File: config.mk
export PLATFORM = ihp-sg13g2
export DESIGN_NAME = grid_renderer
export DESIGN_NICKNAME = d
export VERILOG_FILES = /design/src/rtl/grid_renderer_pkg.sv /design/src/rtl/grid_renderer_sync_delay.sv /design/src/rtl/grid_renderer.sv
export SDC_FILE = /design/constraint.sdc
export NUM_CORES = 1
export LEC_CHECK = 0
export ABC_AREA = 1
export BUFFER_PORTS_ARGS = -buffer_cell sg13g2_buf_2
export CAP_MARGIN = 5
export CELL_PAD_IN_SITES_DETAIL_PLACEMENT = 0
export CELL_PAD_IN_SITES_GLOBAL_PLACEMENT = 1
export CORE_MARGIN = 20
export CORE_UTILIZATION = 35
export CTS_BUF_LIST = sg13g2_buf_2 sg13g2_buf_4 sg13g2_buf_8
export DETAILED_ROUTE_END_ITERATION = 16
export PLACE_DENSITY_LB_ADDON = 0.1
export SYNTH_ARGS = -nofsm -noshare
export SYNTH_HDL_FRONTEND = slang
export SYNTH_SLANG_ARGS = --single-unit
File: constraint.sdc
create_clock -name clk -period 2.7 [get_ports clk]
set_input_delay 0.135 -clock clk [delete_from_list [all_inputs] [get_ports clk]]
set_output_delay 0.135 -clock clk [all_outputs]
set_load 0.01 [all_outputs]
File: src/rtl/grid_renderer_pkg.sv
`default_nettype none
// ============================================================================
//  Module   : grid_renderer_pkg
//  Purpose  : Grid geometry and 6-bit {r,g,b} colour constants for the renderer.
//  Revision : 1.0 - initial release
// ============================================================================
package grid_renderer_pkg;

    localparam int GRID_W = 40;
    localparam int GRID_H = 30;
    localparam int OCC_AW = 11;

    localparam logic [5:0] COL_BLANK = 6'b000000;
    localparam logic [5:0] COL_WALL  = 6'b010101;
    localparam logic [5:0] COL_HEAD  = 6'b111100;
    localparam logic [5:0] COL_FOOD  = 6'b110000;
    localparam logic [5:0] COL_BODY  = 6'b001100;

endpackage
`default_nettype wire

File: src/rtl/grid_renderer_sync_delay.sv
`default_nettype none
// ============================================================================
//  Module   : sync_delay
//  Purpose  : N-stage shift register that idles high, used to keep the
//             active-low syncs aligned with the colour pipeline.
//  Revision : 1.0 - initial release
// ============================================================================
module sync_delay #(
    parameter int STAGES = 2,
    parameter int WIDTH  = 1
) (
    input  logic             clk,
    input  logic             reset,
    input  logic [WIDTH-1:0] d_i,
    output logic [WIDTH-1:0] q_o
);

    logic [WIDTH-1:0] stage_q [STAGES];

    always_ff @(posedge clk) begin
        if (reset) begin
            for (int i = 0; i < STAGES; i++) begin
                stage_q[i] <= '1;
            end
        end else begin
            stage_q[0] <= d_i;
            for (int i = 1; i < STAGES; i++) begin
                stage_q[i] <= stage_q[i-1];
            end
        end
    end

    assign q_o = stage_q[STAGES-1];

endmodule
`default_nettype wire

File: src/rtl/grid_renderer.sv
`default_nettype none
// ============================================================================
//  Module   : grid_renderer
//  Purpose  : Two-stage pixel pipeline drawing walls, head, blinking food and
//             body cells of a 40x30 grid, with syncs aligned to colour.
//  Revision : 1.0 - initial release
// ============================================================================
module grid_renderer
    import grid_renderer_pkg::*;
#(
    parameter int HRES      = 640,
    parameter int VRES      = 480,
    parameter int CELL_LOG2 = 4
) (
    input  logic              clk,
    input  logic              reset,
    input  logic [9:0]        hpos,
    input  logic [9:0]        vpos,
    input  logic              display_on,
    input  logic              h_sync_in,
    input  logic              v_sync_in,
    input  logic [5:0]        head_x,
    input  logic [4:0]        head_y,
    input  logic [5:0]        food_x,
    input  logic [4:0]        food_y,
    output logic [OCC_AW-1:0] occ_addr,
    input  logic              occ_data,
    output logic [5:0]        rgb,
    output logic              h_sync,
    output logic              v_sync,
    output logic              frame_tick
);

    // Stage 1 ----------------------------------------------------------------
    logic [9:0]        cell_x_d, cell_y_d, cell_x_q, cell_y_q;
    logic [OCC_AW-1:0] occ_addr_d, occ_addr_q;
    logic              disp_d, disp_q;
    logic              frame_tick_d, frame_tick_q;

    // Shadow coordinates and blink counter ------------------------------------
    logic [5:0] head_x_q, food_x_q;
    logic [4:0] head_y_q, food_y_q;
    logic [4:0] frame_cnt_q;

    // Stage 2 ----------------------------------------------------------------
    logic [5:0] rgb_d, rgb_q;
    logic       wall_hit, head_hit, food_hit, food_vis;
    logic [1:0] sync_dly;

    always_comb begin
        cell_x_d     = hpos >> CELL_LOG2;
        cell_y_d     = vpos >> CELL_LOG2;
        // y*40 + x as y*32 + y*8 + x
        occ_addr_d   = (OCC_AW'(cell_y_d) << 5) + (OCC_AW'(cell_y_d) << 3)
                     + OCC_AW'(cell_x_d);
        disp_d       = display_on && (hpos < 10'(HRES)) && (vpos < 10'(VRES));
        frame_tick_d = (hpos == 10'd0) && (vpos == 10'(VRES));
    end

    always_ff @(posedge clk) begin
        if (reset) begin
            cell_x_q     <= '0;
            cell_y_q     <= '0;
            occ_addr_q   <= '0;
            disp_q       <= 1'b0;
            frame_tick_q <= 1'b0;
        end else begin
            cell_x_q     <= cell_x_d;
            cell_y_q     <= cell_y_d;
            occ_addr_q   <= occ_addr_d;
            disp_q       <= disp_d;
            frame_tick_q <= frame_tick_d;
        end
    end

    // Coordinates only change between frames so a frame never tears.
    always_ff @(posedge clk) begin
        if (reset) begin
            head_x_q    <= '0;
            head_y_q    <= '0;
            food_x_q    <= '0;
            food_y_q    <= '0;
            frame_cnt_q <= '0;
        end else if (frame_tick_q) begin
            head_x_q    <= head_x;
            head_y_q    <= head_y;
            food_x_q    <= food_x;
            food_y_q    <= food_y;
            frame_cnt_q <= frame_cnt_q + 5'd1;
        end
    end

    always_comb begin
        wall_hit = (cell_x_q == 10'd0) || (cell_x_q == 10'(GRID_W - 1))
                || (cell_y_q == 10'd0) || (cell_y_q == 10'(GRID_H - 1));
        head_hit = (head_x_q < 6'(GRID_W)) && (head_y_q < 5'(GRID_H))
                && (cell_x_q == 10'(head_x_q)) && (cell_y_q == 10'(head_y_q));
        food_hit = (food_x_q < 6'(GRID_W)) && (food_y_q < 5'(GRID_H))
                && (cell_x_q == 10'(food_x_q)) && (cell_y_q == 10'(food_y_q));
        food_vis = ~frame_cnt_q[4];

        rgb_d = COL_BLANK;
        if (!disp_q)                  rgb_d = COL_BLANK;
        else if (wall_hit)            rgb_d = COL_WALL;
        else if (head_hit)            rgb_d = COL_HEAD;
        else if (food_hit && food_vis) rgb_d = COL_FOOD;
        else if (occ_data)            rgb_d = COL_BODY;
    end

    always_ff @(posedge clk) begin
        if (reset) begin
            rgb_q <= COL_BLANK;
        end else begin
            rgb_q <= rgb_d;
        end
    end

    sync_delay #(
        .STAGES (2),
        .WIDTH  (2)
    ) u_sync_delay (
        .clk   (clk),
        .reset (reset),
        .d_i   ({h_sync_in, v_sync_in}),
        .q_o   (sync_dly)
    );

    assign occ_addr   = occ_addr_q;
    assign rgb        = rgb_q;
    assign h_sync     = sync_dly[1];
    assign v_sync     = sync_dly[0];
    assign frame_tick = frame_tick_q;

endmodule
`default_nettype wire
==> results of run 1 <==
state kept, by name (all words and copies together), names as in the netlist:
| register | count |
|---|---|
| cell_x_q | 6 |
| u_sync_delay.stage_q | 4 |
| rgb | 5 |
| food_x_q | 6 |
| cell_y_q | 6 |
| disp_q | 1 |
| head_x_q | 6 |
| occ_addr | 8 |
| food_y_q | 5 |
| frame_tick | 1 |
| frame_cnt_q | 5 |
| head_y_q | 5 |
worst max-delay path by stage:
| stage | from | to | slack, ns | depth (start not counted) |
|---|---|---|---|---|
| 2_1_floorplan | vpos[4] | occ_addr[10] | 1.66 | 13 |
| 3_3_place_gp | vpos[4] | occ_addr[10] | 1.49 | 14 |
| 3_5_place_dp | vpos[4] | occ_addr[10] | 1.48 | 14 |
| 4_1_cts | hpos[6] | frame_tick | 1.37 | 6 |
| 5_1_grt | vpos[8] | frame_tick | 1.24 | 7 |
| 6_report | vpos[8] | frame_tick | 1.35 | 7 |
worst max-delay path, delay by kind of cell:
| family | cells | cell delay, ns |
|---|---|---|
| buffers and inverters | 3 | 0.87 |
| and+or+nand+nor | 4 | 0.57 |
power groups by stage:
stage | Clock (W) | Sequential (W) | Combinational (W)
floorplan | 0 | 0.00121 | 0.0000761
global placement | 0 | 0.00121 | 0.000134
detailed placement | 0 | 0.00121 | 0.000134
CTS | 0.000725 | 0.00120 | 0.000157
global route | 0.000763 | 0.00120 | 0.000179
finish | 0.000701 | 0.00120 | 0.000160
cell usage after synthesis (all sizes together):
| master | number |
|---|---|
| nor3 | 9 |
| nand2b | 9 |
| nand3 | 10 |
| or4 | 1 |
| a221oi | 1 |
| xor2 | 15 |
| nor2b | 9 |
| tiehi | 1 |
| a21o | 2 |
| a21oi | 35 |
| buf | 13 |
| a22oi | 1 |
| dfrbpq | 58 |
| inv | 44 |
| tielo | 1 |
| o21ai | 31 |
| xnor2 | 8 |
| nand4 | 6 |
| nand2 | 37 |
| nor2 | 21 |
| nor4 | 5 |
cell type report:
type	count	area, µm²	share of cell area, %
sequential	58	2840	40.2
multi-input combinational	200	1920	27.2
timing repair buffer	109	1190	16.9
tie	59	428	6.07
clock buffer	17	392	5.55
inverter	44	252	3.57
clock inverter	6	32.7	0.463
stage by stage:
stage | hold slack, ns | worst slack (ns) | cells | utilization (%)
2_1_floorplan | 0.195 | 1.66 | 374 | -
3_3_place_gp | 0.256 | 1.49 | 439 | 43.4
3_5_place_dp | 0.257 | 1.48 | 439 | 43.4
4_1_cts | 0.000937 | 1.37 | 489 | 49.5
5_1_grt | 0.0000132 | 1.24 | 493 | 50.0
6_report | 0.0126 | 1.35 | 493 | 50.0
routing by layer:
metal	vias up	share of wire [%]	track usage, %	wire, µm
Metal5	-	0	0	0
Metal4	0	0.23	0	23
Metal3	10	43	8.68	4250
Metal2	943	57	13.9	5630
Metal1	1365	-	-	-
kinds of logic after synthesis:
kind of cell | count (synthesis) | synth area share [%]
flops | 58 | 55.5
xor+xnor | 23 | 6.52
other cells | 2 | 0.283
buf+inv | 57 | 6.76
simple gates | 107 | 18.1
compound gates | 70 | 12.9
==> impl_metrics.ini, run 1 <==
[run_status]
status = finished, violations left
violations = max-fanout violations

[placed_design]
portBuffers = 66
dpl-instance-area_mm2 = 0.00613
dpl.hpwl_um = 7810
gp_congestion = 0.495

[power_and_ir_drop]
finalPower_w = 0.00206
ir_drop_v = 0.00375
leakagePower_nw = 473
power_frac_clock_pct = 34.1
switching_share_pct = 16.3
power.density_mw_per_mm2 = 291
p_int_w = 0.00172
switchingPower_w = 0.000336
pwr-share-comb_pct = 7.8
pwr-share-seq_pct = 58.2

[logic_synthesis]
yosysTopAreaCellShare_pct = 55.5
synth_cell_types = 26
synth_warnings = 1
synth.ff_latch_count = 58
ys_seq_area_share_pct = 55.5
yosys-top-cells-area = dfrbpq_1 (55%), a21oi_1 (5.8%), o21ai_1 (5.5%)
syn_inst = 317
yosysTopAreaCell = dfrbpq_1
syn_area_per_cell_um2 = 16.2
synth_area_mm2 = 0.00512

[cts]
cts_root_buffer = buf_4
cts_buffers = 17
postCtsHoldBufs = 27
cts_max_level = 4
cts_buffer_depth = 2
cts_sinks = 58
clock_latency_ns = 0.33
cts_setup_buffers = 0
cts_resized = 0
clk_pin_slew_ns = 0.03
cts_tree = done

[worst_setup_path]
critPathKind = primary input to flip-flop
crit_path_end_kind = flip-flop
cp_max_fo = 5
start_kind = primary input
path_common_cell = dlygate4sd3_1
rr_startpoint = cell_y_q[3]
slowest_delay_ns = 0.41
critPathSlowestCell = dlygate4sd3_1
r2r_slack_ns = 1.59
required_ns = 2.91
path_cells = dlygate4sd3_1 > buf_2 > nand2_1 > nor2_1 > nand4_1 > nor4_1 > dlygate4sd3_1
r2r_cells = 8
arrival_ns = 1.56
r2r-end = rgb[2]

[hold_path]
min_delay_path_depth = 3
holdCritPathClass = primary input to flip-flop
holdCritStartpoint = vpos[6]
whs_endpoint = cell_y_q[2]

[route]
initialDrtViolationCount = 67
antenna_left = 0
vias = 2318
vias_per_cell = 4.70
drtPass1Iterations = 4
drc_errors = 0
wl_um = 9900
avgRoutedWirePerCell_um = 20.1

[global_route]
gr-usage-all-layers_pct = 5.49
antenna_found_initial = 0
grt_pass1_vias = 2547
grt_pass1_wl_um = 15600
grt_max_degree = 17
overflow = 0

[final_layout]
mostFrequentLayoutCells = buf_2 (66), dfrbpq_1 (58), tiehi (58), inv_1 (47), a21oi_1 (33)
layout_commonest_cell = buf_2
fin_nets = 537
finish.instance_area_mm2 = 0.00706
area_growth_pct = 37.8
drive_above_1_share_pct = 19.9
n_antenna_cell = 0
nFillCells = 872

[timing]
rsz0062_at_grt = false
tns_ns = 0
timing.fmax_ghz = 0.740
drv_fanout = 1
worst_pin_slew_ns = 0.197
fin_crit_ns = 1.35
finalSetupViolCount = 0
period_share_pct = 50.0
final_max_slew_viol_count = 0
slew_headroom_pct = 92.1
hold_viol_final = 0
finClkSkew_ns = 0.00340

[floorplanning]
start_util_pct = 36.3
die_w_um = 161
core_mm2 = 0.0141
die_h_um = 161
io_pins = 68
row_count = 31
dieArea_mm2 = 0.0259
num_tap_cells = 0

[run]
maxCapViolCount = 0
Note: power is estimated with default switching activity, not from simulation.
==> inputs of run 2 (changes only) <==
Settings changed: ABC_AREA 1 to 0.
Clock period 2.7 ns to 1.3 ns, I/O delays scaled along.
==> run 2 against run 1 <==
The run still ends with max-fanout violations unresolved. Final area is 6.9% higher. Worst setup slack worse by 1.2 ns. Synthesized cell count is 3.5% higher. Clock skew is 0.0051 ns higher. Critical path type unchanged. Clock power is 110% higher. Via count is 14% higher. Core utilization hardly changed.
==> impl_metrics.ini, run 2 <==
[run_status]
status = finished, violations left
violations = max-fanout violations

[cts]
clk_pin_slew_ns = 0.03
clock_latency_ns = 0.33
cts_max_level = 4
cts_buffers = 17
cts_root_buffer = buf_4
cts_resized = 0
cts_tree = done
cts_sinks = 58
cts_buffer_depth = 2

[power_and_ir_drop]
power.density_mw_per_mm2 = 573
leakagePower_nw = 507
ir_drop_v = 0.00918

[floorplanning]
core_mm2 = 0.0151
row_count = 32
die_w_um = 165
die_h_um = 165
num_tap_cells = 0
start_util_pct = 36.2
dieArea_mm2 = 0.0272
io_pins = 68

[run]
maxCapViolCount = 0

[placed_design]
dpl.hpwl_um = 8710
gp_congestion = 0.516
dp.cells = 454
dpl_worst_slack_ns = 0.140
portBuffers = 66

[worst_setup_path]
path_cells = dlygate4sd3_1 > buf_2 > nand3_1 > a221oi_1 > o21ai_1 > o21ai_1 > or4_1 > nand4_1
rr_startpoint = cell_x_q[2]
path_depth = 8
cp.buffers_inverters = 2
r2r_cells = 6
arrival_ns = 1.39
r2r_slack_ns = 0.17
critPathSlowestCell = dlygate4sd3_1
required_ns = 1.50
start_kind = primary input
cp-endpoint = occ_addr[9]
crit_family = compound AO/OA/AOI/OAI gates
critPathKind = primary input to flip-flop
r2r-end = rgb[5]
slowest_delay_ns = 0.34
path_common_cell = o21ai_1
crit_path_end_kind = flip-flop
cp-startpoint = hpos[7]
cp_max_fo = 8

[logic_synthesis]
synth_common_cells = dfrbpq_1 (58), nand2_1 (37), a21oi_1 (33)
synth.ff_latch_count = 58
yosysTopAreaCellShare_pct = 52.0
synth_most_common_cell = dfrbpq_1
synth_warnings = 1
yosysTopAreaCell = dfrbpq_1
syn_area_per_cell_um2 = 16.7
synth_cell_types = 30
synth-main-ff-cell = dfrbpq_1
synth_area_mm2 = 0.00547
syn_inst = 328
ys_seq_area_share_pct = 52.0
yosys-top-cells-area = dfrbpq_1 (52%), xnor2_1 (7.2%), a21oi_1 (5.5%)

[timing]
fin_crit_ns = 1.19
slew_headroom_pct = 89.1
finalSetupViolCount = 0
hold_viol_final = 0
drv_fanout = 1
period_share_pct = 91.7
rsz0062_at_grt = false
tns_ns = 0
layout_setup_ws_ns = 0.108
finClkSkew_ns = 0.00854
timing.fmax_ghz = 0.839
holdWs_ns = 0.0312
final_max_slew_viol_count = 0
worst_pin_slew_ns = 0.274

[global_route]
grtUsagemetal2_pct = 15.1
grt_util_metal4_pct = 0
grt_pass1_vias = 2839
antenna_found_initial = 0
grt_util_metal3_pct = 8.99
top_usage_layer = Metal2
grt_pass1_wl_um = 17500
grt_max_degree = 17
overflow = 0
gr-usage-all-layers_pct = 5.85

[final_layout]
utilization_pct = 50.0
stdcell_count = 520
area_growth_pct = 38.0
n_antenna_cell = 0
mostFrequentLayoutCells = buf_2 (68), dfrbpq_1 (58), tiehi (58), dlygate4sd3_1 (43), nand2_1 (37)
layout_commonest_cell = buf_2
drive_above_1_share_pct = 16.7
fin_nets = 564
largest_reg_flops = 8

[hold_path]
holdCritPathClass = primary input to flip-flop

[route]
wl_metal4_um = 252
drtPass1Iterations = 4
wl_um = 11100
wl_metal3_um = 4790
wl_metal2_um = 6090
drc_errors = 0
vias = 2641
avgRoutedWirePerCell_um = 21.4
antenna_left = 0
vias_per_cell = 5.08
initialDrtViolationCount = 120
-- run 2: routing by layer --
| metal | share of wire, % | up-vias |
|---|---|---|
| Metal1 | - | 1455 |
| Metal2 | 55 | 1137 |
| Metal3 | 43 | 49 |
| Metal4 | 2.3 | 0 |
| Metal5 | 0 | - |
-- run 2: stage by stage --
stage | power [W] | area, µm²
after global placement | 0.00280 | 6420
after CTS | 0.00436 | 7540
after global routing | 0.00449 | 7540
after floorplan | 0.00269 | 5880
after detailed placement | 0.00280 | 6420
final | 0.00432 | 7540
-- run 2: worst min path at each step --
stage,start,endpoint,cells after the start
3_5_place_dp,hpos[4],cell_x_q[0],2
3_3_place_gp,hpos[4],cell_x_q[0],2
2_1_floorplan,reset,cell_y_q[4],1
6_report,occ_data,rgb[2],5
5_1_grt,occ_data,rgb[2],5
4_1_cts,occ_data,rgb[2],5
-- run 2: cell families (layout without fill, tap and decap cells) --
logic type | count (synthesis) | after routing | synth area share (%)
multiplexers | 1 | 1 | 0.332
flip-flops | 58 | 58 | 52.0
other | 2 | 59 | 0.266
AND/OR/NAND/NOR | 148 | 148 | 23.3
AO/OA/AOI/OAI | 54 | 54 | 9.46
XOR/XNOR | 35 | 35 | 9.29
buffers and inverters | 30 | 165 | 5.34
-- run 2: final cells by class --
cell class | count | area (µm²)
Sequential cell | 58 | 2840
Clock inverter | 6 | 32.7
Clock buffer | 17 | 392
Timing Repair Buffer | 134 | 1490
Multi-Input combinational cell | 238 | 2320
Inverter | 8 | 45.4
Fill cell | 924 | 7550
Tie cell | 59 | 428
-- run 2: repair_timing --
item,in CTS,in global routing
setup buffers,0,0
endpoints found under the setup margin,0,0
endpoints found under the hold margin,36,0
hold buffers,43,0
-- run 2: worst reg2reg max path: cells and delay by family (launching register included) --
family                    cells  stage delay (ns)
DFF                           1             0.24
xor gates and xnor gates      1             0.13
and+or+nand+nor               4             0.53
AOI/OAI and AO/OA             1             0.11
-- run 2: where the power goes --
| part | switching (W) | internal [W] | total, W |
|---|---|---|---|
| Clock | 0.000527 | 0.000939 | 0.00147 |
| Sequential | 0.0000205 | 0.00246 | 0.00249 |
| Combinational | 0.000170 | 0.000200 | 0.000369 |
